$ cat config.mk
export PLATFORM = asap7
export DESIGN_NAME = seg7_scan
export DESIGN_NICKNAME = d
export VERILOG_FILES = /design/src/rtl/seg7_defs.sv /design/src/rtl/bcd_to_7seg.sv /design/src/rtl/seg7_scan.sv
export SDC_FILE = /design/constraint.sdc
export NUM_CORES = 1
export LEC_CHECK = 0
export BUFFER_PORTS_ARGS = -buffer_cell BUFx3_ASAP7_75t_R
export CORE_MARGIN = 1.5
export CORE_UTILIZATION = 29
export CORNER = TC
export DETAILED_ROUTE_END_ITERATION = 10
export GPL_TIMING_DRIVEN = 1
export PLACE_DENSITY_LB_ADDON = 0.08
export SLEW_MARGIN = 15
export SYNTH_ARGS = -nofsm -noshare
export SYNTH_HDL_FRONTEND = slang
export SYNTH_SLANG_ARGS = --single-unit
$ cat constraint.sdc
# times in ps, capacitances in fF
create_clock -name clk -period 445 [get_ports clk]
set_input_delay 89 -clock clk [delete_from_list [all_inputs] [get_ports clk]]
set_output_delay 89 -clock clk [all_outputs]
set_load 0.5 [all_outputs]
$ cat src/rtl/seg7_defs.sv
// Shared constants for the three-digit seven-segment scanner.
// Segment codes are active-low and ordered {g,f,e,d,c,b,a}.
package seg7_defs;

  localparam int unsigned N_DIGITS = 3;
  localparam int unsigned SEG_W    = 7;

  typedef logic [SEG_W-1:0] seg_t;

  // Three BCD digits in bin2bcd layout: [11:8] hundreds, [7:4] tens, [3:0] ones.
  typedef struct packed {
    logic [3:0] hund;
    logic [3:0] tens;
    logic [3:0] ones;
  } bcd3_t;

  localparam seg_t SEG_0    = 7'b1000000;
  localparam seg_t SEG_1    = 7'b1111001;
  localparam seg_t SEG_2    = 7'b0100100;
  localparam seg_t SEG_3    = 7'b0110000;
  localparam seg_t SEG_4    = 7'b0011001;
  localparam seg_t SEG_5    = 7'b0010010;
  localparam seg_t SEG_6    = 7'b0000010;
  localparam seg_t SEG_7    = 7'b1111000;
  localparam seg_t SEG_8    = 7'b0000000;
  localparam seg_t SEG_9    = 7'b0010000;
  localparam seg_t SEG_DASH = 7'b0111111;
  localparam seg_t SEG_OFF  = 7'h7F;

  localparam logic [N_DIGITS-1:0] AN_OFF = '1;

endpackage

$ cat src/rtl/bcd_to_7seg.sv
// Combinational nibble-to-glyph decode; 10-15 render as a dash.
module bcd_to_7seg
  import seg7_defs::*;
(
  input  logic [3:0]       nib,
  output logic [SEG_W-1:0] seg
);

  always_comb begin
    seg = SEG_DASH;
    case (nib)
      4'd0:    seg = SEG_0;
      4'd1:    seg = SEG_1;
      4'd2:    seg = SEG_2;
      4'd3:    seg = SEG_3;
      4'd4:    seg = SEG_4;
      4'd5:    seg = SEG_5;
      4'd6:    seg = SEG_6;
      4'd7:    seg = SEG_7;
      4'd8:    seg = SEG_8;
      4'd9:    seg = SEG_9;
      default: seg = SEG_DASH;
    endcase
  end

endmodule

$ cat src/rtl/seg7_scan.sv
// Multiplexed three-digit display driver with frame-aligned value commit
// and leading-zero blanking.
module seg7_scan
  import seg7_defs::*;
#(
  parameter int unsigned CLK_DIV = 50000
) (
  input  logic                clk,
  input  logic                rst,
  input  logic [11:0]         bcd,
  input  logic                bcd_valid,
  input  logic                blank,
  output logic [SEG_W-1:0]    seg_n,
  output logic [N_DIGITS-1:0] an_n,
  output logic                update_pending
);

  localparam int unsigned CW = (CLK_DIV > 2) ? $clog2(CLK_DIV) : 1;

  logic [CW-1:0]    cnt;
  logic [1:0]       idx;
  bcd3_t            pend;
  bcd3_t            disp;
  logic             tick;
  logic             commit;
  logic [3:0]       nib;
  logic             dig_blank;
  logic [SEG_W-1:0] dec_seg;

  assign tick   = (cnt == CW'(CLK_DIV - 1));
  assign commit = tick && (idx == 2'd2);

  // Select the active digit and decide whether leading-zero blanking hides it.
  always_comb begin
    nib       = disp.ones;
    dig_blank = blank;
    case (idx)
      2'd1: begin
        nib       = disp.tens;
        dig_blank = blank || ((disp.hund == 4'd0) && (disp.tens == 4'd0));
      end
      2'd2: begin
        nib       = disp.hund;
        dig_blank = blank || (disp.hund == 4'd0);
      end
      default: begin
        nib       = disp.ones;
        dig_blank = blank;
      end
    endcase
  end

  bcd_to_7seg u_dec (
    .nib (nib),
    .seg (dec_seg)
  );

  always_ff @(posedge clk) begin
    if (rst) begin
      cnt            <= '0;
      idx            <= 2'd0;
      pend           <= '0;
      disp           <= '0;
      update_pending <= 1'b0;
      seg_n          <= SEG_OFF;
      an_n           <= AN_OFF;
    end else begin
      cnt <= tick ? '0 : cnt + CW'(1);
      if (tick) idx <= (idx == 2'd2) ? 2'd0 : idx + 2'd1;

      if (bcd_valid) pend <= bcd3_t'(bcd);

      // A strobe coinciding with the frame wrap bypasses the pending stage.
      if (commit) begin
        disp           <= bcd_valid ? bcd3_t'(bcd) : pend;
        update_pending <= 1'b0;
      end else if (bcd_valid) begin
        update_pending <= 1'b1;
      end

      if (dig_blank) begin
        seg_n <= SEG_OFF;
        an_n  <= AN_OFF;
      end else begin
        seg_n <= dec_seg;
        an_n  <= ~(N_DIGITS'(1) << idx);
      end
    end
  end

endmodule

==> key figures, run 1 <==
Floorplan
  – Die Y: 14.1 µm
  – Core Region: 120 µm²
  – DIE AREA: 200 µm²
  – Starting Density: 30.1%
  – Die Span X: 14.1 µm
  – # IOs: 27
  – Num rows: 40

Hold path
  – Hold Path Class: register to register

Logic synthesis
  – Post-synthesis sequential area ratio: 43.0%
  – Dominant cell type by area after synthesis: DFFHQNx1
  – XOR/XNOR share of the synthesized area: 1.34%
  – Synth Flop Type: DFFHQNx1
  – Synth area leaders: DFFHQNx1 (43%), NAND2x1 (7.5%), AO21x1 (5.4%)
  – Synth Instances: 269
  – Distinct cells, synth: 30
  – Simple-gate share of the synthesized area: 28.2%
  – Post-synth net total: 285
  – Syn Area/Cell: 0.134 µm²
  – Cell area after synthesis: 35.9 µm²
  – Main combinational cell family by area after synthesis: simple AND/OR/NAND/NOR gates
  – Flops & latches, synth: 53
  – Synth Warn #: 1
  – FFs w/ async S/R, synth: 0%
  – Area share of the largest cell type after synthesis: 43.0%
  – Adder-Cell Fraction of Synth Area: 0%
  – Compound-Gate Fraction of Synth Area: 19.9%

Critical path
  – Slowest cell on crit path: DFFHQNx1
  – Worst Path Arrival: 387 ps
  – CP required: 498 ps
  – Critical Setup Path Class: register to register
  – CP cell instances: INVx1 > AOI211x1 > OR5x1 > OAI21x1 > AO221x1
  – Max incr delay on CP: 90 ps
  – Critical path fanouts, max: 12
  – Worst Setup End Kind: register
  – Crit path launch type: register

CTS
  – Clk Latency, worst-skew pair: 62 ps
  – # hold bufs at CTS: 0
  – Worst-path clk slew: 32 ps
  – CTS resizes: 0
  – CTS Buf Count: 5
  – CTS tree: built
  – # Post-CTS Setup Buffers: 0
  – Clock H-tree levels: 2
  – Root Buffer Master: BUFx4
  – Clock tree sinks: 53
  – Clock Path Buffers: 2

Global routing
  – Total gr overflow: 0
  – GRT Total Usage: 3.94%
  – Largest net degree at the start of global routing: 26
  – Number of global-route vias before repair: 2,065
  – First-pass GRT wire length: 1010 µm

Routing
  – WL per Instance: 1.64 µm
  – Total wire length: 611 µm
  – 1st-pass router iterations: 2
  – Routed Antenna Nets: 0
  – Number of vias per cell: 5.82
  – DR iter-0 viols: 51
  – DRC: 0
  – Via count: 2,171

Finish
  – Multi-input logic area: 17.8 µm²
  – Fraction of layout cells with a size suffix above 1: 27.6%
  – Sequential cell area: 15.5 µm²
  – Area delta synth->final: 13.3%
  – Nets: 308
  – Commonest non-fill, non-tap cell in the layout: DFFHQNx1
  – Fill cells: 592
  – # diodes: 0
  – Most frequent cells in the layout: DFFHQNx1 (53), INVx1 (34), NAND2x1 (31), BUFx3 (27), AO21x1 (22)

Timing
  – Slew Viols, Final: 0
  – Hold Fails Final Rpt: 0
  – Period utilisation layout: 75.2%
  – Slew HR: 67.4%
  – Final setup viols: 0
  – Setup ws final: 110 ps
  – Tmin final: 335 ps
  – Worst Skew: 4.34 ps
  – F_max: 2990 MHz
  – RSZ-0062 raised after global routing: no
  – Setup TNS: 0 ps
  – Worst slew pin tran: 104 ps

Placed design
  – HPWL Detailed: 459 µm
  – IO Port Bufs: 26
  – GPL Wtd Cong: 0.508
  – Dpl ws: 106 ps

Pwr
  – P_sw: 0.0598 mW
  – Int Pwr: 0.207 mW
  – Switching Fraction: 22.5%
  – Clock share of power: 38.8%
  – Sequential Power Share: 54.4%
  – Peak VDD IR: 0.00424 V
  – Cell leakage power: 37.1 nW
  – PD cells: 6540 nW/µm²
  – Comb pwr share: 6.8%

Run status
  – Outcome: complete, no violations

Flow run
  – Max Cap Viol: 0
[layout make-up]
type,instances,area share (%)
multi-input cells,170,43.6
inverters,35,3.79
clock buffers,7,2.83
flip-flops and latches,53,37.9
clock inverters,1,0.286
repair buffers,27,5.80
well taps,80,5.73
[critical path: cells and delay by family (launching register included)]
family | cells | cell delay [ps]
simple gates | 1 | 72
compound gates | 3 | 98
buf+inv | 1 | 66
flops | 1 | 90
[metal layers]
metal | GRT usage (%) | wire (µm)
M2 | 9.80 | 306
M5 | 1.65 | 18
M4 | 1.96 | 42
M6 | 0 | 0
M7 | 0 | 0
M3 | 6.20 | 243
[metrics by stage]
step	cell area [µm²]	util, %	power (mW)	instances	hold slack (ps)
floorplan	35.9	-	0.164	269	52.7
global placement	39.5	33.0	0.170	365	55.9
detailed placement	39.5	33.0	0.169	365	56.2
CTS	40.7	34.1	0.270	373	55.9
global route	40.7	34.1	0.275	373	58.7
finish	40.7	34.1	0.266	373	55.8
[synthesized netlist by cell type, drive strengths merged (3+ instances only)]
library cell	number
BUF	11
AND3	17
AOI211	3
OR2	18
OA211	3
AO211	5
AOI22	12
AO221	3
NAND2	32
OR5	4
OR4	7
AND2	13
DFFHQN	53
OR3	13
AO21	22
NOR2	4
XOR2	3
INV	35
OAI21	3
[kinds of logic after synthesis]
logic type             Yosys count
AND/OR/NAND/NOR                111
AO/OA/AOI/OAI                   56
flip-flops                      53
buffers and inverters           46
XOR/XNOR                         3
[final timing paths]
check	from	cells past startpoint	slack, ps	end
worst max-delay path	idx[0]	5	110	seg_n[3]
worst min-delay path	disp[7]	1	56	disp[7]
worst max register to register	idx[0]	5	110	seg_n[3]
worst min register to register	disp[7]	1	56	disp[7]
[power groups by stage]
stage / clock, mW / combinational (mW) / sequential [mW]
6_report: 0.103 / 0.0182 / 0.145
3_5_place_dp: 0 / 0.0184 / 0.151
4_1_cts: 0.107 / 0.0185 / 0.145
3_3_place_gp: 0 / 0.0185 / 0.151
2_1_floorplan: 0 / 0.0129 / 0.151
5_1_grt: 0.110 / 0.0194 / 0.145
[sequential cells by signal, indices dropped and copies added, names as in the netlist]
signal          cells
an_n                3
disp               12
cnt                16
update_pending      1
seg_n               7
pend               12
idx                 2
(Power assumes the default switching activity.)
==> run 2: changes to the inputs <==
==> constraint.sdc (replaced) <==
# times in ps, capacitances in fF
create_clock -name clk -period 340 [get_ports clk]
set_input_delay 68 -clock clk [delete_from_list [all_inputs] [get_ports clk]]
set_output_delay 68 -clock clk [all_outputs]
set_load 0.5 [all_outputs]
==> run 2 against run 1 <==
Against the previous run:
- sequential power up 30%
- sequential share of layout area up 0.14 points
- clock power about the same
- utilization down 0.12 points
- clock skew down 0.81 ps
- combinational power up 35%
- total power up 19%
- critical endpoint is now cnt[15]
- highest routed layer unchanged
==> key figures, run 2 (synthesized netlist as in run 1, its figures left out) <==
Routing
  – DR iter-0 viols: 77
  – 1st-pass router iterations: 2
  – Via count: 2,228
  – WL per Instance: 1.63 µm
  – Total wire length: 614 µm
  – Number of vias per cell: 5.93
  – DRC: 0
  – Routed Antenna Nets: 0

Run status
  – Outcome: complete, no violations

Critical path
  – CP required: 389 ps
  – CP cell instances: OR5x1 > OR3x1 > OR5x1 > XOR2x2 > AND2x4
  – Crit path launch type: register
  – Critical R2R Launch: cnt[1]
  – Max incr delay on CP: 70 ps
  – Critical Setup Path Class: register to register
  – Critical path fanouts, max: 6
  – Slowest cell on crit path: DFFHQNx1
  – Worst Setup End Kind: register
  – Worst path most repeated cell: OR5x1
  – CP delay by family, top: simple AND/OR/NAND/NOR gates
  – CP Buf/Inv Count: 0
  – Worst Path Arrival: 360 ps
  – Setup crit start: cnt[1]

Placed design
  – HPWL Detailed: 460 µm
  – GPL Wtd Cong: 0.504
  – Cell Area, Placed: 39.7 µm²
  – IO Port Bufs: 26
  – Placed Instances: 368
  – Dpl ws: 29.9 ps

Global routing
  – Total gr overflow: 0
  – GRT Total Usage: 3.86%
  – First-pass GRT wire length: 1000 µm
  – Number of global-route vias before repair: 2,025
  – Largest net degree at the start of global routing: 26

CTS
  – Clk Latency, worst-skew pair: 59 ps
  – Clock Path Buffers: 2
  – CTS Buf Count: 5
  – Worst-path clk slew: 30 ps
  – CTS resizes: 0
  – # hold bufs at CTS: 0
  – CTS tree: built
  – Clock H-tree levels: 2
  – # Post-CTS Setup Buffers: 0
  – Clock tree sinks: 53
  – Root Buffer Master: BUFx4

Finish
  – # diodes: 0
  – Nets: 311
  – Fraction of layout cells with a size suffix above 1: 28.4%
  – Finished Layout Cells: 376
  – Max reg flops: 16
  – Largest regs: cnt: 16 flops, disp: 12 flops, pend: 12 flops
  – Commonest non-fill, non-tap cell in the layout: DFFHQNx1
  – Final instance area: 40.6 µm²
  – Area delta synth->final: 12.9%
  – Largest register by flop count: cnt
  – Most frequent cells in the layout: DFFHQNx1 (53), INVx1 (34), NAND2x1 (31), BUFx3 (30), AO21x1 (22)

Floorplan
  – # IOs: 27
  – Num rows: 40
  – Die Y: 14.1 µm
  – DIE AREA: 200 µm²
  – Starting Density: 30.1%
  – Core Region: 120 µm²
  – Die Span X: 14.1 µm

Timing
  – RSZ-0062 raised after global routing: no
  – Worst Skew: 3.53 ps
  – Hold Fails Final Rpt: 0
  – Slew Viols, Final: 0
  – Final setup viols: 0
  – Period utilisation layout: 91.5%
  – Tmin final: 311 ps
  – F_max: 3210 MHz
  – Setup TNS: 0 ps
  – Worst slew pin tran: 106 ps
  – Slew HR: 67.0%
  – Hold slack: 41.7 ps
  – Setup ws final: 28.9 ps

Hold path
  – Hold Path Class: input port to register
  – Min-Delay Startpoint: bcd[5]

Pwr
  – Cell leakage power: 37.0 nW
  – Peak VDD IR: 0.00264 V
  – PD cells: 7780 nW/µm²

Flow run
  – Max Cap Viol: 0
## run 2: changes by cell type in the layout (fill, tap and decap cells not counted), sizes merged
| cell | delta |
|---|---|
| BUF | +2 |
| INV | +1 |
## run 2: final cells by class
cell class | count | area (µm²)
Tap cell | 80 | 2.33
Timing Repair Buffer | 30 | 2.62
Clock buffer | 6 | 0.714
Multi-Input combinational cell | 170 | 17.8
Clock inverter | 2 | 0.146
Fill cell | 582 | 79.0
Sequential cell | 53 | 15.5
Inverter | 35 | 1.55
## run 2: per-stage QoR
stage | power [mW] | utilization [%]
final | 0.316 | 34.0
after global routing | 0.327 | 34.0
after CTS | 0.321 | 34.0
after detailed placement | 0.222 | 33.2
after global placement | 0.222 | 33.2
after floorplan | 0.214 | -
## run 2: report_power, final
part / internal [mW] / switching (mW)
combinational: 0.0127 / 0.0117
clock: 0.0416 / 0.0604
sequential: 0.187 / 0.00196
total: 0.242 / 0.0741
## run 2: final timing paths
kind                                end  slack, ps  cells past startpoint
worst max register to register  cnt[15]         29                      5
worst max-delay path            cnt[15]         29                      5
worst min-delay path            pend[5]         42                      4
worst min register to register  disp[8]         56                      1
## run 2: tightest hold or removal path, delay by kind of cell
kind	cells	cell delay [ps]
compound gates	1	21
simple gates	1	8
buf+inv	2	22
## run 2: layer usage
layer / track usage, % / routed length [µm] / vias to the layer above
M7: 0 / 0 / -
M6: 0 / 0 / 0
M5: 1.17 / 13 / 0
M4: 1.96 / 41 / 14
M3: 6.40 / 254 / 59
M2: 9.57 / 305 / 1191
M1: - / - / 964
